**config.mk**
```make
export PLATFORM = asap7
export DESIGN_NAME = sar_adc_ctrl
export DESIGN_NICKNAME = d
export VERILOG_FILES = /design/src/rtl/sar_adc_pkg.sv /design/src/rtl/sync_2ff.sv /design/src/rtl/sar_adc_ctrl.sv
export SDC_FILE = /design/constraint.sdc
export NUM_CORES = 1
export LEC_CHECK = 0
export BUFFER_PORTS_ARGS = -buffer_cell BUFx4_ASAP7_75t_R
export CAP_MARGIN = 20
export CORE_ASPECT_RATIO = 1.1
export CORE_UTILIZATION = 60
export CORNER = TC
export CTS_BUF_LIST = BUFx4_ASAP7_75t_R BUFx8_ASAP7_75t_R
export DETAILED_ROUTE_END_ITERATION = 10
export PLACE_DENSITY = 0.94
export SYNTH_ARGS = -nofsm -noshare
export SYNTH_HDL_FRONTEND = slang
export SYNTH_SLANG_ARGS = --single-unit
```
**constraint.sdc**
```tcl
# times in ps, capacitances in fF
create_clock -name clk -period 295 [get_ports clk]
set_input_delay 14.75 -clock clk [delete_from_list [all_inputs] [get_ports clk]]
set_output_delay 14.75 -clock clk [all_outputs]
set_load 3 [all_outputs]
```
**src/rtl/sar_adc_pkg.sv**
```systemverilog
// sar_adc_pkg: shared state encoding and parameter limits for the SAR ADC controller
package sar_adc_pkg;
  typedef enum logic [1:0] {S_IDLE, S_TRACK, S_CONVERT, S_DONE} state_t;
  localparam int WIDTH_MIN  = 4;
  localparam int WIDTH_MAX  = 12;
  localparam int SETTLE_MIN = 3;
endpackage

```
**src/rtl/sync_2ff.sv**
```systemverilog
// sync_2ff: 1-bit two-flop synchronizer with asynchronous active-high reset
module sync_2ff (
  input  logic clk,
  input  logic rst,
  input  logic i_d,
  output logic o_q
);
  logic r_meta;
  always_ff @(posedge clk or posedge rst) begin
    if (rst) begin
      r_meta <= 1'b0;
      o_q    <= 1'b0;
    end else begin
      r_meta <= i_d;
      o_q    <= r_meta;
    end
  end
endmodule

```
**src/rtl/sar_adc_ctrl.sv**
```systemverilog
// sar_adc_ctrl: successive-approximation controller driving a DAC code, MSB first
module sar_adc_ctrl
  import sar_adc_pkg::*;
#(
  parameter int WIDTH         = 8,
  parameter int TRACK_CYCLES  = 4,
  parameter int SETTLE_CYCLES = 4,
  parameter bit COMP_INVERT   = 1'b0
) (
  input  logic             clk,
  input  logic             rst,
  input  logic             start,
  input  logic             cmp_in,
  output logic [WIDTH-1:0] dac_code,
  output logic             sample_hold,
  output logic             busy,
  output logic             done,
  output logic [WIDTH-1:0] result
);
  localparam int CMAX = (TRACK_CYCLES > SETTLE_CYCLES) ? TRACK_CYCLES : SETTLE_CYCLES;
  localparam int CW   = $clog2(CMAX + 1);
  localparam int IW   = $clog2(WIDTH);

  state_t           r_state, w_state_nx;
  logic [CW-1:0]    r_cnt, w_cnt_nx;
  logic [IW-1:0]    r_idx, w_idx_nx;
  logic [WIDTH-1:0] r_sar, w_sar_nx, w_dec, w_result_nx;
  logic             w_sync, w_cmp;

  sync_2ff u_sync (.clk(clk), .rst(rst), .i_d(cmp_in), .o_q(w_sync));

  assign w_cmp = w_sync ^ COMP_INVERT;
  // keep bits above the current index, place the decision, clear everything below
  assign w_dec = (r_sar & (({WIDTH{1'b1}} << r_idx) << 1)) | (WIDTH'(w_cmp) << r_idx);

  always_comb begin
    w_state_nx  = r_state;
    w_cnt_nx    = r_cnt + 1'b1;
    w_idx_nx    = r_idx;
    w_sar_nx    = r_sar;
    w_result_nx = result;
    unique case (r_state)
      S_IDLE: begin
        w_state_nx = start ? S_TRACK : S_IDLE;
        w_cnt_nx   = '0;
      end
      S_TRACK:
        if (r_cnt == CW'(TRACK_CYCLES - 1)) begin
          w_state_nx = S_CONVERT;
          w_cnt_nx   = '0;
          w_idx_nx   = IW'(WIDTH - 1);
          w_sar_nx   = '0;
        end
      S_CONVERT:
        if (r_cnt == CW'(SETTLE_CYCLES - 1)) begin
          w_sar_nx = w_dec;
          w_cnt_nx = '0;
          if (r_idx == '0) begin
            w_state_nx  = S_DONE;
            w_result_nx = w_dec;
          end else begin
            w_idx_nx = r_idx - 1'b1;
          end
        end
      default: begin
        w_state_nx = start ? S_TRACK : S_IDLE;
        w_cnt_nx   = '0;
      end
    endcase
  end

  // outputs are registered from the next-state view so they align with the state they describe
  always_ff @(posedge clk or posedge rst) begin
    if (rst) begin
      r_state     <= S_IDLE;
      r_cnt       <= '0;
      r_idx       <= '0;
      r_sar       <= '0;
      dac_code    <= '0;
      sample_hold <= 1'b0;
      busy        <= 1'b0;
      done        <= 1'b0;
      result      <= '0;
    end else begin
      r_state     <= w_state_nx;
      r_cnt       <= w_cnt_nx;
      r_idx       <= w_idx_nx;
      r_sar       <= w_sar_nx;
      dac_code    <= (w_state_nx == S_CONVERT) ? (w_sar_nx | (WIDTH'(1) << w_idx_nx)) : '0;
      sample_hold <= w_state_nx == S_TRACK;
      busy        <= (w_state_nx == S_TRACK) || (w_state_nx == S_CONVERT);
      done        <= w_state_nx == S_DONE;
      result      <= w_result_nx;
    end
  end
endmodule

```
==> summary.txt, run 1 <==
Status: finished clean
Starting density of the core: 62.6%
Worst R2R Start: r_cnt[0]
Tightest Hold Check Type: input port to asynchronous set/reset pin
Worst setup path class: register to register
WL/cell: 1.43 microns
Die area: 75.2 sq um
Design Area, Final: 32.7 sq um
CTS Sinks: 37
Worst setup margin: 8.90 ps
Vias per std cell: 5.71
R2r endpoint: result[4]
Grt M3 use: 17.3%
Final setup fails: 0
Slew HR: 66.8%
First-pass GRT wire length: 723 microns
Crit-path max FO: 9
Worst-Margin Slew: 106 ps
Placed Area: 31.7 sq um
Slew Limit Fails: 0
Diodes inserted: 0
Post-CTS setup buffer count: 0
Layout Nets: 249
Pre-antenna DRT Iters: 2
Global route hottest layer: M3
Vias in the first global route: 1617
Crit. End Element: register
Die Wd: 8.36 microns
Min Tclk post-route: 286 ps
Final count of hold timing violations: 0
Sequential fraction of the synthesis area: 52.6%
Residual DRC count: 0
Top cell type's share of synthesized area: 52.6%
Top post-synthesis cells by count: DFFASRHQNx1, INVx1, AO21x1, AND2x2, OA21x2
Largest net degree at the start of global routing: 38
PD cells: 17100 nW/um^2
Max_cap viols: 0
H-tree depth: 2
CTS tree: built
M2 Use GR: 15.3%
Setup TNS: 0 ps
Top cell type by total area after synthesis: DFFASRHQNx1
Buffers added on ports: 22
RSZ-0062 raised after global routing: false
Synthesized area: 26.7 sq um
Clk pin slew, worst setup/hold paths: 21 ps
Post-Route Utilization: 76.8%
Fin Clk Skew: 3.74 ps
Top_reg_cell synth: DFFASRHQNx1
Yosys warns: 1
Synth Instances: 180
WP data required: 334 ps
Final period utilization: 97.0%
Worst hold margin: 2.33 ps
Synth cell types: 34
Asr flop ratio synth: 100%
CORE AREA: 42.6 sq um
GP Congestion: 0.491
Ranking of synthesized cells by area: DFFASRHQNx1, INVx1, AO21x1, OA21x2, AND2x2
HPWL Detailed: 321 microns
Lkg Pwr: 23.3 nW
# rows: 25
Die Y: 8.99 microns
Fmax: 3500 MHz
Final WL: 424 microns
CP arrival: 326 ps
Skew-Pair Late Insertion Delay: 55 ps
Post-synthesis register bit count: 37
Most common cell in the netlist: DFFASRHQNx1
Pre-CTS setup slack: 13.1 ps
Antenna Nets Post-Route: 0
GRT overflow: 0
Fraction of final layout cells sized beyond drive strength 1: 32.9%
Flop2flop setup slack: 9 ps
Root Buffer: BUFx4
GRT Total Usage: 7.83%
Max Root-Sink Buffers: 2
First-iteration detailed-routing DRC count: 49
GR Util M4: 2.66%
Post-CTS sizing: 0
Syn_area_per_cell: 0.148 sq um
Worst Reg-to-Reg Cells: 7
Max VDD drop: 3.48 mV
Area delta synth->final: 22.7%
CP Launch Type: register
Num CTS Buffers: 5
Worst Setup SP: r_cnt[0]
Num ports: 23
Vias: 1691
## kinds of logic (layout without fill, tap and decap cells)
group | count (synthesis) | count (layout) | share of synthesized area, %
other cells | 1 | 37 | 0.164
flops | 37 | 37 | 52.6
compound gates | 40 | 40 | 16.2
buf+inv | 49 | 79 | 10.5
xor+xnor | 2 | 2 | 1.26
simple gates | 51 | 51 | 19.2
## layer usage
metal	vias to the layer above	wire length (microns)	share of wire [%]
M1	659	-	-
M2	908	130	31
M3	101	230	54
M4	23	47	11
M5	0	16	3.8
M6	0	0	0
M7	-	0	0
## worst max-delay path, cell delays in order, from the launching register on
cell and delay [ps]:
DFFASRHQNx1 79, NOR2x2 24, AND4x2 43, AND2x2 28
NAND2x2 16, INVx2 26, BUFx3 30, OA21x2 22
## power breakdown
part / total, W / internal [W] / switching, W
sequential: 0.000203 / 0.000177 / 0.0000260
combinational: 0.000262 / 0.000125 / 0.000138
clock: 0.0000956 / 0.0000492 / 0.0000464
total: 0.000560 / 0.000350 / 0.000210
## stage by stage
step	std cells	power [W]
after floorplan	216	0.000434
after global placement	285	0.000462
after detailed placement	285	0.000466
after CTS	295	0.000561
after global routing	296	0.000580
final	296	0.000560
## worst max path at each step
stage | endpoint | slack, ps | cells after the start
global placement | result[4] | 20 | 7
detailed placement | result[7] | 13 | 7
CTS | result[7] | 9 | 7
finish | result[4] | 9 | 7
floorplan | dac_code[0] | 19 | 8
global route | result[4] | 0.3 | 7
## sequential cells by signal (all words and copies together), names as in the netlist
| signal | cells |
|---|---|
| r_sar | 8 |
| busy | 1 |
| result | 8 |
| u_sync.o_q | 1 |
| r_idx | 3 |
| sample_hold | 1 |
| r_state | 2 |
| done | 1 |
| u_sync.r_meta | 1 |
| r_cnt | 3 |
| dac_code | 8 |
## layout make-up
class / instances / area [sq um]
multi-input combinational: 93 / 9.80
tap: 50 / 1.46
clock buffer: 7 / 0.787
inverter: 38 / 1.76
tie: 37 / 1.62
timing repair buffer: 33 / 3.22
sequential: 37 / 14.0
clock inverter: 1 / 0.0729
fill: 209 / 9.90
## layout by cell type, fill, tap and decap left out, drive strengths merged, types with 2 or more instances in the layout
cell type,count
AND3,9
OR3,3
AND4,2
XOR2,2
AOI21,3
TIEHI,37
OAI22,3
DFFASRHQN,37
OR2,3
NOR2,6
INV,39
BUF,40
NAND2,10
AND2,14
AO32,6
AO21,14
OA21,11
## timing repair
| item | CTS | global route |
|---|---|---|
| endpoints found under the hold margin | 1 | 1 |
| setup endpoints to repair | 0 | 0 |
| hold buffers | 2 | 1 |
(Power assumes the default switching activity.)
==> run 2, diff against run 1 <==
--- a/config.mk
+++ b/config.mk
@@ -8,11 +8,11 @@
 export BUFFER_PORTS_ARGS = -buffer_cell BUFx4_ASAP7_75t_R
 export CAP_MARGIN = 20
 export CORE_ASPECT_RATIO = 1.1
-export CORE_UTILIZATION = 60
+export CORE_UTILIZATION = 58
 export CORNER = TC
-export CTS_BUF_LIST = BUFx4_ASAP7_75t_R BUFx8_ASAP7_75t_R
 export DETAILED_ROUTE_END_ITERATION = 10
-export PLACE_DENSITY = 0.94
+export PLACE_DENSITY = 0.92
+export RECOVER_POWER = 50
 export SYNTH_ARGS = -nofsm -noshare
 export SYNTH_HDL_FRONTEND = slang
 export SYNTH_SLANG_ARGS = --single-unit
==> run 2 against run 1 <==
Effect of this change: clock-buffer cell count rose by 1; worst hold slack better by 12 ps; sequential share of layout area shrank 0.32 points; setup slack better by 1.6 ps; clock power barely moved; clock skew grew 1.3 ps; combinational power grew 2%; routed wire length shrank 3.1%; die area is 2.6% higher; critical endpoint is now result[2]; highest routed layer unchanged.
==> summary.txt, run 2 (synthesized netlist as in run 1, its figures left out) <==
First-iteration detailed-routing DRC count: 35
Clk pin slew, worst setup/hold paths: 33 ps
Vias in the first global route: 1550
Pre-antenna DRT Iters: 2
Layout fillers: 225
Fin Clk Skew: 5.08 ps
Skew-Pair Late Insertion Delay: 52 ps
Final WL: 411 microns
Worst Reg-to-Reg Cells: 7
Most frequent cells in the layout: DFFASRHQNx1, TIEHIx1, INVx1
Lkg Pwr: 23.5 nW
WL/cell: 1.37 microns
Final count of hold timing violations: 0
Final setup fails: 0
GRT overflow: 0
Antenna Nets Post-Route: 0
Die area: 77.2 sq um
GP Congestion: 0.486
Max Root-Sink Buffers: 2
Final Power: 0.000568 W
CTS tree: built
GRT Total Usage: 7.15%
Root Buffer: BUFx2
WP data required: 330 ps
Worst-Margin Slew: 168 ps
RSZ-0062 raised after global routing: false
HPWL Detailed: 315 microns
H-tree depth: 2
Worst R2R Start: r_cnt[1]
CORE AREA: 45.1 sq um
Final period utilization: 96.5%
PD cells: 17200 nW/um^2
Worst setup path class: register to register
Crit. End Element: register
Max VDD drop: 3.89 mV
Die Y: 9.11 microns
Vias per std cell: 5.62
Diodes inserted: 0
Vias: 1692
CP arrival: 320 ps
Num CTS Buffers: 5
Largest net degree at the start of global routing: 38
Starting density of the core: 59.1%
Flop2flop setup slack: 10 ps
Fmax: 3510 MHz
Buffers added on ports: 22
Slew HR: 47.6%
CTS Sinks: 37
Crit-path max FO: 13
CP Launch Type: register
R2r endpoint: result[2]
Die Wd: 8.47 microns
Slew Limit Fails: 0
Area delta synth->final: 23.7%
Largest registers: dac_code (8), r_sar (8), result (8)
Num ports: 23
Layout Nets: 252
Tightest Hold Check Type: input port to asynchronous set/reset pin
Fraction of final layout cells sized beyond drive strength 1: 33.7%
Residual DRC count: 0
First-pass GRT wire length: 678 microns
Min Tclk post-route: 285 ps
Setup TNS: 0 ps
# rows: 26
Worst Setup SP: r_cnt[1]
Max_cap viols: 0
Status: finished clean
==> run 2: worst max path at each step <==
stage / endpoint / slack [ps] / depth (start not counted)
after floorplan: dac_code[0] / 19 / 8
after global placement: result[1] / 13 / 7
after detailed placement: result[2] / 8 / 7
after CTS: result[1] / 1 / 7
after global routing: result[1] / 5 / 7
final: result[2] / 10 / 7
==> run 2: through the flow <==
step	util (%)	worst slack [ps]	hold slack, ps	cells	instance area [sq um]
floorplan	-	18.6	4.37	216	28.3
global placement	70.2	12.8	27.3	287	31.7
detailed placement	70.2	7.95	27.4	287	31.7
CTS	72.8	0.983	2.71	299	32.8
global route	73.1	4.74	12.4	301	33.0
finish	73.1	10.5	14.8	301	33.0
==> run 2: timing repair <==
item,in CTS,in global routing
hold buffers,3,0
setup endpoints to repair,2,2
setup buffers,1,2
gates resized for setup,0,1
endpoints found under the hold margin,1,0
==> run 2: cell type report <==
class	count	area [sq um]	share of cell area (%)
Inverter	38	1.78	5.39
Tie cell	37	1.62	4.90
Multi-Input combinational cell	93	9.80	29.7
Sequential cell	37	14.0	42.5
Tap cell	52	1.52	4.60
Clock buffer	8	0.846	2.56
Timing Repair Buffer	36	3.41	10.3
==> run 2: where the power goes <==
| group | internal, W | total [W] | switching, W |
|---|---|---|---|
| Sequential | 0.000176 | 0.000205 | 0.0000286 |
| Combinational | 0.000132 | 0.000267 | 0.000136 |
| Clock | 0.0000488 | 0.0000957 | 0.0000469 |
==> run 2: metal layers <==
| layer | GRT usage, % | vias to the layer above | routed length, microns |
|---|---|---|---|
| M7 | 0 | - | 0 |
| M6 | 0 | 0 | 0 |
| M5 | 3.04 | 0 | 17 |
| M4 | 2.33 | 20 | 39 |
| M3 | 15.1 | 94 | 220 |
| M2 | 14.5 | 913 | 134 |
| M1 | - | 665 | - |
==> run 2: critical path, cell delays in order (launching register included) <==
cell and delay [ps]:
DFFASRHQNx1 78, NOR2x2 24, AND4x2 45, AND2x2 29, NAND2x2 17, INVx3 26, AND3x1 30, AO21x1 16
==> run 3, diff against run 2 <==
--- a/config.mk
+++ b/config.mk
@@ -10,6 +10,7 @@
 export CORE_ASPECT_RATIO = 1.1
 export CORE_UTILIZATION = 58
 export CORNER = TC
+export CTS_CLUSTER_SIZE = 30
 export DETAILED_ROUTE_END_ITERATION = 10
 export PLACE_DENSITY = 0.92
 export RECOVER_POWER = 50
==> constraint.sdc (replaced) <==
# times in ps, capacitances in fF
create_clock -name clk -period 280 [get_ports clk]
set_input_delay 14 -clock clk [delete_from_list [all_inputs] [get_ports clk]]
set_output_delay 14 -clock clk [all_outputs]
set_load 3 [all_outputs]
==> run 3 against run 2 <==
Effect of this change: routed wire length rose by 8.3%; critical endpoint is now dac_code[6]; clock skew down 0.48 ps; clock-buffer cell count down 2; cell count rose by 2.3%.
==> summary.txt, run 3 (synthesized netlist as in run 1, its figures left out) <==
M2 Use GR: 14.6%
Final count of hold timing violations: 0
Layout Nets: 259
Crit. End Element: register
Max Root-Sink Buffers: 2
Worst setup path class: register to register
Fraction of final layout cells sized beyond drive strength 1: 35.5%
Wire length on M2: 131 microns
Num ports: 23
WP depth: 7
Final setup fails: 0
HPWL Detailed: 357 microns
Fin Clk Skew: 4.60 ps
CTS Sinks: 37
Worst hold margin: 14.6 ps
Antenna Nets Post-Route: 0
Crit path cell chain: NOR2x2 > AND4x2 > AND3x2 > NOR3x2 > INVx5 > AND3x1 > OA21x2
Final period utilization: 98.4%
Global route hottest layer: M3
Cell family contributing the most delay on the critical path: simple AND/OR/NAND/NOR gates
Post-Route Utilization: 74.3%
Hold Path Origin: start
DP Cell Count: 292
Vias per std cell: 5.75
CP Launch Type: register
Area delta synth->final: 25.6%
Lkg Pwr: 24.5 nW
WP data required: 318 ps
Worst-Margin Slew: 153 ps
Num CTS Buffers: 5
Worst Setup SP: r_cnt[1]
Residual DRC count: 0
CORE AREA: 45.1 sq um
Post-CTS sizing: 0
GRT overflow: 0
Status: finished clean
Finished Layout Cells: 308
Final Power: 0.000596 W
Hold path cells: 5
GP Congestion: 0.494
Max_cap viols: 0
CP arrival: 313 ps
Largest net degree at the start of global routing: 38
WP buf/inv: 1
Slew Limit Fails: 0
Vias in the first global route: 1641
H-tree depth: 2
Setup TNS: 0 ps
Die Y: 9.11 microns
First-pass GRT wire length: 741 microns
Routed wl M3: 255 microns
Starting density of the core: 59.1%
Die area: 77.2 sq um
# rows: 26
CP peak stage delay: 78 ps
First-iteration detailed-routing DRC count: 18
Fmax: 3630 MHz
CTS tree: built
Tightest Hold Check Type: input port to register
DR WL M4: 41 microns
Pre-antenna DRT Iters: 3
Root Buffer: BUFx2
GR Util M4: 2.38%
Max VDD drop: 3.55 mV
Worst Reg-to-Reg Cells: 7
Diodes inserted: 0
GRT Total Usage: 7.84%
RSZ-0062 raised after global routing: true
Skew-Pair Late Insertion Delay: 53 ps
Final WL: 445 microns
Grt M3 use: 18.2%
PD cells: 17800 nW/um^2
Crit-path max FO: 5
Worst R2R Start: r_cnt[1]
Buffers added on ports: 22
Most frequent cells in the layout: DFFASRHQNx1, TIEHIx1, INVx1
Largest registers: dac_code (8), r_sar (8), result (8)
WL/cell: 1.44 microns
Slew HR: 52.3%
Clk pin slew, worst setup/hold paths: 33 ps
Vias: 1770
Min Tclk post-route: 276 ps
Slowest CP cell: DFFASRHQNx1
Die Wd: 8.47 microns
[run 3: worst min-delay path: cells and delay by family]
kind | cells | cell delay, ps
buffers and inverters | 3 | 38
and+or+nand+nor | 1 | 18
AOI/OAI and AO/OA | 1 | 16
[run 3: where the power goes]
group	total [W]	internal [W]	switching (W)	leakage, nW
Clock	0.0000856	0.0000333	0.0000523	0.759
Sequential	0.000217	0.000185	0.0000319	6.14
Combinational	0.000293	0.000147	0.000146	17.6
Total	0.000596	0.000365	0.000231	24.5
[run 3: path summary, 6_finish.rpt]
check                         endpoint  slack (ps)
max                        dac_code[6]           4
min                        sample_hold          15
max reg2reg                dac_code[6]           4
min reg2reg                 u_sync.o_q          46
max in group asynchronous   u_sync.o_q         229
min in group asynchronous    result[2]          16
[run 3: per-layer routing]
| metal | share of wire (%) | up-vias |
|---|---|---|
| M1 | - | 679 |
| M5 | 3.6 | 0 |
| M6 | 0 | 0 |
| M2 | 29 | 965 |
| M3 | 57 | 103 |
| M4 | 9.2 | 23 |
| M7 | 0 | - |
[run 3: area by class of cell]
cell class                      count  area, sq um
Inverter                           38         1.76
Clock inverter                      2        0.160
Timing Repair Buffer               43         4.08
Tap cell                           52         1.52
Multi-Input combinational cell     93         9.80
Clock buffer                        6        0.539
Fill cell                         227         11.6
Tie cell                           37         1.62
Sequential cell                    37         14.0
[run 3: repair_timing]
| item | in CTS | in global routing |
|---|---|---|
| hold buffers | 3 | 0 |
| setup endpoints to repair | 1 | 1 |
| gates cloned | 0 | 0 |
| setup buffers | 2 | 3 |
| endpoints found under the hold margin | 1 | 0 |
| pin swaps | 0 | 4 |
[run 3: per-stage QoR]
| step | area (sq um) | setup WS [ps] |
|---|---|---|
| 5_1_grt | 33.5 | -0.906 |
| 2_1_floorplan | 28.3 | 3.59 |
| 4_1_cts | 33.3 | 2.57 |
| 6_report | 33.5 | 4.44 |
| 3_3_place_gp | 32.2 | 9.80 |
| 3_5_place_dp | 32.2 | 6.14 |
